===== src/rtl/keccak_ctrl_pkg.sv =====
// Shared types and defaults for the Keccak step controller.
// Holds the state encoding, the registered output bundle and its decoder.
package keccak_ctrl_pkg;

  typedef enum logic [2:0] {
    ST_IDLE  = 3'd0,
    ST_INIT  = 3'd1,
    ST_READ  = 3'd2,
    ST_LOAD  = 3'd3,
    ST_CAL   = 3'd4,
    ST_WRITE = 3'd5,
    ST_DONE  = 3'd6
  } ctrl_state_e;

  localparam int DEF_N_LINES    = 64;
  localparam int DEF_N_ROUNDS   = 1;
  localparam int DEF_CAL_CYCLES = 1;

  typedef struct packed {
    logic clr;
    logic read_file;
    logic write_reg;
    logic fb_sel;
    logic cal_en;
    logic write_file;
    logic busy;
    logic done;
  } ctrl_out_t;

  function automatic int cnt_width(input int n);
    return ($clog2(n) < 1) ? 1 : $clog2(n);
  endfunction

  // Moore decode of a state; fb is only honoured in LOAD.
  function automatic ctrl_out_t decode_outputs(input ctrl_state_e st, input logic fb);
    ctrl_out_t o;
    o      = '0;
    o.busy = (st != ST_IDLE);
    case (st)
      ST_INIT: begin
        o.clr       = 1'b1;
        o.read_file = 1'b1;
      end
      ST_LOAD: begin
        o.write_reg = 1'b1;
        o.fb_sel    = fb;
      end
      ST_CAL:   o.cal_en     = 1'b1;
      ST_WRITE: o.write_file = 1'b1;
      ST_DONE:  o.done       = 1'b1;
      default:  o.busy       = (st != ST_IDLE);
    endcase
    return o;
  endfunction

endpackage


===== src/rtl/keccak_step_ctrl_step_counter.sv =====
// Saturating up-counter with clear; stops at LAST so it never wraps.
module step_counter #(
  parameter int W    = 1,
  parameter int LAST = 0
) (
  input  logic         clk,
  input  logic         rst,
  input  logic         clr,
  input  logic         inc,
  output logic [W-1:0] value,
  output logic         at_last
);

  logic [W-1:0] cnt_r;

  assign value   = cnt_r;
  assign at_last = (cnt_r == W'(LAST));

  // count register: clear wins over increment, hold once terminal
  always_ff @(posedge clk) begin
    if (rst) begin
      cnt_r <= '0;
    end else if (clr) begin
      cnt_r <= '0;
    end else if (inc && !at_last) begin
      cnt_r <= cnt_r + W'(1'b1);
    end else begin
      cnt_r <= cnt_r;
    end
  end

endmodule


===== src/rtl/keccak_step_ctrl.sv =====
// Sequencer for a line-by-line Keccak datapath: load, iterate rounds, write back.
// Strobes are registered from the next state so they line up with state_r.
module keccak_step_ctrl
  import keccak_ctrl_pkg::*;
#(
  parameter  int N_LINES    = DEF_N_LINES,
  parameter  int N_ROUNDS   = DEF_N_ROUNDS,
  parameter  int CAL_CYCLES = DEF_CAL_CYCLES,
  localparam int LW         = cnt_width(N_LINES),
  localparam int RW         = cnt_width(N_ROUNDS)
) (
  input  logic          clk,
  input  logic          rst,
  input  logic          start,
  input  logic          abort,
  output logic [LW-1:0] line_index,
  output logic [RW-1:0] round_index,
  output logic          clr,
  output logic          read_file,
  output logic          write_reg,
  output logic          fb_sel,
  output logic          cal_en,
  output logic          write_file,
  output logic          busy,
  output logic          done
);

  localparam int CW = cnt_width(CAL_CYCLES);

  ctrl_state_e   state_r;
  ctrl_state_e   state_nx_s;
  ctrl_out_t     out_r;
  logic          fb_nx_s;
  logic          line_clr_s, line_inc_s, line_last_s;
  logic          round_clr_s, round_inc_s, round_last_s;
  logic          lat_clr_s, lat_inc_s, lat_last_s;
  logic [CW-1:0] lat_cnt_s;

  step_counter #(.W(LW), .LAST(N_LINES - 1)) u_line_cnt (
    .clk(clk), .rst(rst), .clr(line_clr_s), .inc(line_inc_s),
    .value(line_index), .at_last(line_last_s)
  );

  step_counter #(.W(RW), .LAST(N_ROUNDS - 1)) u_round_cnt (
    .clk(clk), .rst(rst), .clr(round_clr_s), .inc(round_inc_s),
    .value(round_index), .at_last(round_last_s)
  );

  step_counter #(.W(CW), .LAST(CAL_CYCLES - 1)) u_lat_cnt (
    .clk(clk), .rst(rst), .clr(lat_clr_s), .inc(lat_inc_s),
    .value(lat_cnt_s), .at_last(lat_last_s)
  );

  // counter control; an aborting cycle leaves the counters untouched
  always_comb begin
    line_clr_s  = 1'b0;
    line_inc_s  = 1'b0;
    round_clr_s = 1'b0;
    round_inc_s = 1'b0;
    lat_clr_s   = 1'b0;
    lat_inc_s   = 1'b0;
    if (!abort) begin
      case (state_r)
        ST_INIT: begin
          line_clr_s  = 1'b1;
          round_clr_s = 1'b1;
          lat_clr_s   = 1'b1;
        end
        ST_LOAD: lat_clr_s = 1'b1;
        ST_CAL: begin
          lat_inc_s   = !lat_last_s;
          round_inc_s = lat_last_s && !round_last_s;
        end
        ST_WRITE: begin
          line_inc_s  = !line_last_s;
          round_clr_s = !line_last_s;
        end
        default: lat_clr_s = 1'b0;
      endcase
    end else begin
      lat_clr_s = 1'b0;
    end
  end

  // next-state logic; abort outside IDLE overrides every transition
  always_comb begin
    state_nx_s = state_r;
    fb_nx_s    = (state_r == ST_CAL);
    case (state_r)
      ST_IDLE:  state_nx_s = (start && !abort) ? ST_INIT : ST_IDLE;
      ST_INIT:  state_nx_s = ST_READ;
      ST_READ:  state_nx_s = ST_LOAD;
      ST_LOAD:  state_nx_s = ST_CAL;
      ST_CAL: begin
        if (lat_last_s) begin
          state_nx_s = round_last_s ? ST_WRITE : ST_LOAD;
        end else begin
          state_nx_s = ST_CAL;
        end
      end
      ST_WRITE: state_nx_s = line_last_s ? ST_DONE : ST_LOAD;
      ST_DONE:  state_nx_s = ST_IDLE;
      default:  state_nx_s = ST_IDLE;
    endcase
    if (abort && (state_r != ST_IDLE)) begin
      state_nx_s = ST_IDLE;
    end else begin
      state_nx_s = state_nx_s;
    end
  end

  // state and registered output strobes
  always_ff @(posedge clk) begin
    if (rst) begin
      state_r <= ST_IDLE;
      out_r   <= '0;
    end else begin
      state_r <= state_nx_s;
      out_r   <= decode_outputs(state_nx_s, fb_nx_s);
    end
  end

  assign clr        = out_r.clr;
  assign read_file  = out_r.read_file;
  assign write_reg  = out_r.write_reg;
  assign fb_sel     = out_r.fb_sel;
  assign cal_en     = out_r.cal_en;
  assign write_file = out_r.write_file;
  assign busy       = out_r.busy;
  assign done       = out_r.done;

endmodule


===== config.mk =====
export PLATFORM = ihp-sg13g2
export DESIGN_NAME = keccak_step_ctrl
export DESIGN_NICKNAME = d
export VERILOG_FILES = /design/src/rtl/keccak_ctrl_pkg.sv /design/src/rtl/keccak_step_ctrl_step_counter.sv /design/src/rtl/keccak_step_ctrl.sv
export SDC_FILE = /design/constraint.sdc
export NUM_CORES = 1
export LEC_CHECK = 0
export BUFFER_PORTS_ARGS = -buffer_cell sg13g2_buf_2
export CORE_MARGIN = 18
export CORE_UTILIZATION = 30
export DETAILED_ROUTE_END_ITERATION = 10
export PLACE_DENSITY = 0.54
export SYNTH_ARGS = -nofsm -noshare
export SYNTH_HDL_FRONTEND = slang
export SYNTH_SLANG_ARGS = --single-unit
export TNS_END_PERCENT = 30

===== constraint.sdc =====
create_clock -name clk -period 1.1 [get_ports clk]
set_input_delay 0.22 -clock clk [delete_from_list [all_inputs] [get_ports clk]]
set_output_delay 0.22 -clock clk [all_outputs]
set_load 0.05 [all_outputs]

==> impl_metrics.env, run 1 <==
export IMPL_power_uw=1668
export IMPL_synth_distinct_cells=32
export IMPL_timing_final_crit_share=0.8984
export IMPL_hold_viol=0
export IMPL_grt_max_degree=9
export IMPL_nNetsFinal=137
export IMPL_antenna_left=0
export IMPL_max_cap_violations=0
export IMPL_drtIter0Drc=80
export IMPL_path_class="reg -> reg"
export IMPL_core_area_mm2=0.005274
export IMPL_syn_avg_cell_area_um2=17.96
export IMPL_worst_pin_slew_ps=232.6
export IMPL_ys_ff_latch=18
export IMPL_end_kind="flip-flop"
export IMPL_cts_tree="built"
export IMPL_p_leak_uw=0.2109
export IMPL_portBuffers=18
export IMPL_antenna_found_initial=0
export IMPL_synth_ff_type="dfrbpq_1"
export IMPL_drt_pass1_iterations=4
export IMPL_largest_reg_flops=6
export IMPL_crit_arrival_ps=1030
export IMPL_drc=0
export IMPL_fillerInstances=355
export IMPL_tns_ps=0
export IMPL_grt_pass1_wl_um=4356
export IMPL_ys_seq_area_frac=0.5394
export IMPL_postPlaceCellArea_mm2=0.001889
export IMPL_drv_slew=0
export IMPL_worstPathRequired_ps=1140
export IMPL_fin_cells=133
export IMPL_worst_path_max_fanout=8
export IMPL_gp_congestion=0.4699
export IMPL_grt_pass1_vias=700
export IMPL_outcome="finished clean"
export IMPL_ctsHoldBuffers=0
export IMPL_syn_area_mm2=0.001635
export IMPL_floorplan_initialDensity=0.3099
export IMPL_die_height_um=109.8
export IMPL_multiInputGateArea_um2=664.1
export IMPL_powerDensity_mw_per_mm2=845.8
export IMPL_num_antenna_cells=0
export IMPL_seqCellArea_um2=881.8
export IMPL_rsz0062_at_grt="false"
export IMPL_taps=0
export IMPL_cts_resized=0
export IMPL_yosys_warnings=1
export IMPL_globalRouteTotalUtil=0.03430
export IMPL_avgViaCountPerCell=5.338
export IMPL_row_count=19
export IMPL_postLayoutCellArea_mm2=0.001972
export IMPL_drive_above_1_share=0.2556
export IMPL_cts_max_path_buffers=2
export IMPL_ir_worst_vdd_mv=3.184
export IMPL_overflow=0
export IMPL_min_period_ps=988.2
export IMPL_hold_path_class="in -> reg"
export IMPL_fin_hold_ws_ps=183.8
export IMPL_routedWlPerCell_um=20.38
export IMPL_syn_inst=91
export IMPL_die_area_mm2=0.01206
export IMPL_h_tree_depth=2
export IMPL_place_inst=126
export IMPL_cts_buffers=5
export IMPL_num_vias=710
export IMPL_setup_violations=0
export IMPL_clkSinkCount=18
export IMPL_cts_root_buf="buf_4"
export IMPL_drv_fanout=0
export IMPL_area_delta_synth_final_pct=20.64
export IMPL_fmaxAchievable_ghz=1.012
export IMPL_die_x_um=109.8
export IMPL_max_slew_margin_rel=0.9072
export IMPL_clk_pin_slew_worst_paths_ps=40
export IMPL_hpwl_um=2149
export IMPL_routed_wl_um=2710
export IMPL_startpoint_type="flip-flop"
export IMPL_fin_skew_ps=4.327
export IMPL_postCtsSetupBuffers=0
export IMPL_clkLatencyLatePin_ps=190
export IMPL_pin_count=19
## through the flow
step | setup slack [ps] | util
after floorplan | 53.73 | -
final | 111.8 | 0.3739
after global routing | 21.25 | 0.3739
after CTS | 111.2 | 0.3739
after detailed placement | 133.3 | 0.3581
after global placement | 148.2 | 0.3581
## critical path, cell delays in order, from the launching register on
cell	delay, ps
dfrbpq_1	240
buf_1	110
nor2_2	110
a21oi_2	130
a21o_1	150
nor4_1	100
## placed cells by master, fill, tap and decap left out, types with 2 or more instances in the layout
master,n
dfrbpq_1,18
tiehi,18
buf_2,18
a21oi_1,9
nor2_1,9
inv_1,7
buf_4,5
and2_1,4
nor3_1,4
nand2b_1,3
nor2b_2,3
nand2_1,3
o21ai_1,3
buf_1,3
and3_1,2
nand3_1,2
nor2b_1,2
nor3_2,2
mux2_1,2
a21o_1,2
nor4_1,2
## synthesized netlist by cell type, types with 3 or more instances
cell type / instances / area [um^2]
and2_1: 4 / 36.29
nor2_1: 9 / 65.32
o21ai_1: 3 / 27.22
nand2b_1: 3 / 27.22
dfrbpq_1: 18 / 881.8
nor3_1: 4 / 36.29
a21oi_1: 9 / 81.65
nor2b_2: 3 / 38.10
nand2_1: 3 / 21.77
inv_1: 5 / 27.22
## final cells by class
cell class	instances	area share
repair buffers	21	0.09384
inverters	5	0.01380
flip-flops and latches	18	0.4471
clock inverters	2	0.005520
multi-input cells	64	0.3367
tie cells	18	0.06624
clock buffers	5	0.03680
## cells by family (layout without fill, tap and decap cells)
logic type | after synthesis | count (layout) | share of synthesized area
DFF | 18 | 18 | 0.5394
other | 1 | 18 | 0.004440
muxes | 2 | 2 | 0.02220
buffers and inverters | 8 | 33 | 0.04995
and+or+nand+nor | 44 | 44 | 0.2686
AOI/OAI and AO/OA | 18 | 18 | 0.1154
## report_power, final
| group | total [uW] | switching, uW | internal, uW |
|---|---|---|---|
| logic | 334 | 204 | 129 |
| clock network | 323 | 150 | 172 |
| registers | 1010 | 45.9 | 966 |
| total | 1670 | 400 | 1270 |
## final timing paths
check,start,end,slack (ps),cells past startpoint
max,state_r[2],fb_sel,110,5
min,rst,u_lat_cnt.value,180,2
max reg2reg,state_r[2],fb_sel,110,5
min reg2reg,u_line_cnt.value[2],u_line_cnt.value[2],320,2
## per-layer routing
metal | part of all wire | up-vias | track usage | wire length [um]
Metal1 | - | 399 | - | -
Metal2 | 0.56 | 302 | 0.09310 | 1523
Metal3 | 0.42 | 9 | 0.05000 | 1145
Metal4 | 0.015 | 0 | 0 | 41
Metal5 | 0 | - | 0 | 0
No activity file was read; power rests on OpenSTA's default activity.
==> run 2: changes to the inputs <==
Settings changed: RECOVER_POWER set to 25, REMOVE_ABC_BUFFERS set to 1.
==> impl_metrics.env, run 2 (synthesis gave the netlist of run 1 again) <==
export IMPL_row_count=19
export IMPL_portBuffers=18
export IMPL_hold_viol=0
export IMPL_multiInputGateArea_um2=664.1
export IMPL_fmaxAchievable_ghz=1.054
export IMPL_crit_arrival_ps=1030
export IMPL_num_antenna_cells=0
export IMPL_mostFrequentLayoutCells="tiehi (18), dfrbpq_1 (17), buf_2 (12), buf_1 (10)"
export IMPL_drv_slew=0
export IMPL_seqCellArea_um2=883.6
export IMPL_overflow=0
export IMPL_power_uw=1664
export IMPL_ir_worst_vdd_mv=4.369
export IMPL_hpwl_um=2110
export IMPL_hold_path_class="in -> reg"
export IMPL_die_x_um=109.8
export IMPL_outcome="finished clean"
export IMPL_drt_pass1_iterations=4
export IMPL_setup_violations=0
export IMPL_p_leak_uw=0.2098
export IMPL_final_common_cell="tiehi"
export IMPL_worst_path_max_fanout=7
export IMPL_cts_buffers=5
export IMPL_worst_pin_slew_ps=263.2
export IMPL_min_period_ps=948.8
export IMPL_worstPathRequired_ps=1180
export IMPL_r2r_start="state_r[2]"
export IMPL_grt_pass1_wl_um=4651
export IMPL_floorplan_initialDensity=0.3099
export IMPL_tns_ps=0
export IMPL_drive_above_1_share=0.2164
export IMPL_globalRouteTotalUtil=0.03669
export IMPL_gp_congestion=0.4804
export IMPL_die_area_mm2=0.01206
export IMPL_die_height_um=109.8
export IMPL_end_kind="flip-flop"
export IMPL_antenna_left=0
export IMPL_h_tree_depth=2
export IMPL_drv_fanout=0
export IMPL_startpoint_type="flip-flop"
export IMPL_fillerInstances=355
export IMPL_ctsHoldBuffers=0
export IMPL_largest_reg_flops=6
export IMPL_nNetsFinal=138
export IMPL_startpoint="state_r[2]"
export IMPL_antenna_found_initial=0
export IMPL_path_class="reg -> reg"
export IMPL_routed_wl_um=2737
export IMPL_grt_pass1_vias=752
export IMPL_avgViaCountPerCell=5.425
export IMPL_cts_max_path_buffers=2
export IMPL_core_area_mm2=0.005274
export IMPL_cts_root_buf="buf_4"
export IMPL_drtIter0Drc=65
export IMPL_rsz0062_at_grt="false"
export IMPL_pin_count=19
export IMPL_max_cap_violations=0
export IMPL_drc=0
export IMPL_taps=0
export IMPL_num_vias=727
export IMPL_timing_final_crit_share=0.8625
export IMPL_clkSinkCount=18
export IMPL_clk_pin_slew_worst_paths_ps=40
export IMPL_clkLatencyLatePin_ps=190
export IMPL_area_delta_synth_final_pct=20.53
export IMPL_hold_start="rst"
export IMPL_powerDensity_mw_per_mm2=844.6
export IMPL_cts_tree="built"
export IMPL_fin_skew_ps=6.539
export IMPL_routedWlPerCell_um=20.43
export IMPL_grt_max_degree=9
export IMPL_max_slew_margin_rel=0.8950
## run 2: layout make-up
type | instances | share of cell area
clock buffers | 5 | 0.03683
multi-input cells | 64 | 0.3370
repair buffers | 22 | 0.09208
clock inverters | 2 | 0.005525
flip-flops and latches | 18 | 0.4484
inverters | 5 | 0.01381
tie cells | 18 | 0.06630
## run 2: metrics by stage
stage | instances | setup slack (ps) | area [um^2] | utilization | hold WS [ps]
floorplan | 105 | 53.73 | 1704 | - | 262.7
global placement | 126 | 120.1 | 1889 | 0.3581 | 310.5
detailed placement | 126 | 94.89 | 1889 | 0.3581 | 311.6
CTS | 133 | 110.3 | 1972 | 0.3739 | 187.2
global route | 134 | 35.74 | 1970 | 0.3736 | 182.4
finish | 134 | 151.2 | 1970 | 0.3736 | 191.3
## run 2: routing by layer
| metal | GRT usage | routed length (um) |
|---|---|---|
| Metal4 | 0 | 40 |
| Metal3 | 0.05355 | 1168 |
| Metal2 | 0.09952 | 1528 |
| Metal5 | 0 | 0 |
## run 2: report_power, final
part           internal, uW  switching (uW)  total [uW]
Sequential              967            43.5        1010
Combinational           132             196         329
Clock                   172             153         325
## run 2: timing repair
action	in CTS	in global routing
endpoints found under the hold margin	0	0
setup buffers	0	1
gates resized for setup	0	1
endpoints found under the setup margin	0	3
## run 2: final timing paths
path	to	slack, ps	depth (start not counted)
worst max-delay path	u_round_cnt.value	150	5
worst min register to register	u_line_cnt.value[2]	330	2
worst min-delay path	u_lat_cnt.value	190	2
worst max register to register	u_round_cnt.value	150	5
## run 2: critical path: stages, from the launching register on
cell	delay [ps]
dfrbpq_2	220
buf_1	110
nand2b_1	120
a221oi_1	200
nand2b_1	100
and3_1	90
==> run 3: changes to the inputs <==
Settings changed: CORE_AREA set to 18 18 81 84, CORE_MARGIN 18 to unset, CORE_UTILIZATION 30 to unset, DIE_AREA set to 0 0 99 102, PLACE_DENSITY 0.54 to 0.69.
==> impl_metrics.env, run 3 (synthesis gave the netlist of run 1 again) <==
export IMPL_final_util=0.4814
export IMPL_die_area_mm2=0.01010
export IMPL_reg2reg_slack_ps=140
export IMPL_p_switching_uw=387.4
export IMPL_cts_resized=0
export IMPL_timing_final_crit_share=0.8769
export IMPL_area_delta_synth_final_pct=18.09
export IMPL_portBuffers=18
export IMPL_worstPathRequired_ps=1160
export IMPL_worst_pin_slew_ps=266.8
export IMPL_drtIter0Drc=83
export IMPL_reg2reg_depth=4
export IMPL_path_class="reg -> reg"
export IMPL_avgViaCountPerCell=5.316
export IMPL_cts_tree="built"
export IMPL_row_count=17
export IMPL_crit_arrival_ps=1020
export IMPL_grt_metal3_usage=0.05723
export IMPL_globalRouteTotalUtil=0.04245
export IMPL_ir_worst_vdd_mv=5.138
export IMPL_grt_use_metal4=0.001881
export IMPL_num_antenna_cells=0
export IMPL_drv_slew=0
export IMPL_h_tree_depth=2
export IMPL_worst_path_max_fanout=7
export IMPL_p_seq_frac=0.641
export IMPL_die_height_um=102
export IMPL_routedWlPerCell_um=19.86
export IMPL_cts_buffers=5
export IMPL_cp_slowest_cell="a221oi_1"
export IMPL_hpwl_um=2070
export IMPL_r2r_start="state_r[0]"
export IMPL_grtUsagemetal2=0.1171
export IMPL_drc=0
export IMPL_power_uw=1570
export IMPL_clkPwrFrac=0.154
export IMPL_clkLatencyLatePin_ps=190
export IMPL_cts_max_path_buffers=2
export IMPL_overflow=0
export IMPL_routed_wl_um=2642
export IMPL_startpoint_type="flip-flop"
export IMPL_cts_root_buf="buf_2"
export IMPL_p_sw_frac=0.2467
export IMPL_nNetsFinal=137
export IMPL_clkSinkCount=18
export IMPL_hold_viol=0
export IMPL_path_cells="inv_1, a221oi_1, nor2b_2, nor3_2"
export IMPL_clk_pin_slew_worst_paths_ps=70
export IMPL_busiest_layer="Metal2"
export IMPL_mostFrequentLayoutCells="dfrbpq_1 (18), tiehi (18), buf_2 (15), buf_1 (11)"
export IMPL_tns_ps=0
export IMPL_largest_reg_flops=6
export IMPL_drv_fanout=0
export IMPL_pin_count=19
export IMPL_antenna_found_initial=0
export IMPL_powerDensity_mw_per_mm2=813.4
export IMPL_grt_pass1_vias=730
export IMPL_min_period_ps=964.6
export IMPL_grt_pass1_wl_um=4514
export IMPL_num_vias=707
export IMPL_fin_skew_ps=11.64
export IMPL_intPower_uw=1183
export IMPL_floorplan_initialDensity=0.4077
export IMPL_startpoint="state_r[0]"
export IMPL_slowest_delay_ps=280
export IMPL_hold_path_class="in -> reg"
export IMPL_gp_congestion=0.4706
export IMPL_outcome="finished clean"
export IMPL_p_leak_uw=0.1338
export IMPL_max_slew_margin_rel=0.8936
export IMPL_drive_above_1_share=0.1955
export IMPL_reg2reg_to="write_file"
export IMPL_max_cap_violations=0
export IMPL_rsz0062_at_grt="false"
export IMPL_antenna_left=0
export IMPL_endpoint="write_file"
export IMPL_power_frac_comb=0.206
export IMPL_taps=0
export IMPL_end_kind="flip-flop"
export IMPL_die_x_um=99
export IMPL_core_area_mm2=0.004010
export IMPL_fmaxAchievable_ghz=1.037
export IMPL_grt_max_degree=9
export IMPL_whs_path_depth=2
export IMPL_setup_violations=0
export IMPL_drt_pass1_iterations=4
[run 3: critical path, delay by kind of cell, from the launching register on]
kind / cells / cell delay [ps]
AOI/OAI and AO/OA: 1 / 280
buffers and inverters: 1 / 120
DFF: 1 / 260
and+or+nand+nor: 2 / 170
[run 3: power groups by stage]
stage / Clock [uW] / Sequential [uW] / Combinational (uW)
after detailed placement: 0 / 1020 / 320
after global placement: 0 / 1020 / 320
after global routing: 290 / 1010 / 364
after floorplan: 0 / 1060 / 202
final: 241 / 1010 / 323
after CTS: 259 / 1000 / 322
[run 3: layer usage]
metal   share of wire  wire, um  vias to the layer above
Metal5              0         0                        -
Metal4          0.023        61                        0
Metal3           0.41      1081                       14
Metal2           0.57      1499                      300
Metal1              -         -                      393
[run 3: worst min-delay path by stage]
stage	slack, ps	from	end
global route	170	rst	u_lat_cnt.value
CTS	170	rst	u_lat_cnt.value
finish	190	rst	u_lat_cnt.value
global placement	300	u_lat_cnt.value	fb_sel
detailed placement	300	u_lat_cnt.value	fb_sel
floorplan	260	u_lat_cnt.value	fb_sel
[run 3: cell type report]
type / instances / area (um^2)
tie cells: 18 / 130.6
flip-flops and latches: 18 / 881.8
repair buffers: 21 / 170.6
multi-input cells: 64 / 664.1
clock inverters: 2 / 10.89
clock buffers: 5 / 45.36
inverters: 5 / 27.22
fillers: 254 / 2079
[run 3: timing repair]
action / in CTS / in global routing
hold buffers: 0 / 0
setup buffers: 0 / 1
setup endpoints to repair: 0 / 2
[run 3: per-stage QoR]
step / area [um^2] / cells / hold slack, ps / worst slack (ps)
2_1_floorplan: 1704 / 105 / 262.7 / 53.73
3_3_place_gp: 1882 / 125 / 301.3 / 116.6
3_5_place_dp: 1882 / 125 / 298.7 / 129.6
4_1_cts: 1938 / 132 / 174.0 / 102.5
5_1_grt: 1931 / 133 / 167.5 / 3.677
6_report: 1931 / 133 / 185.9 / 135.4
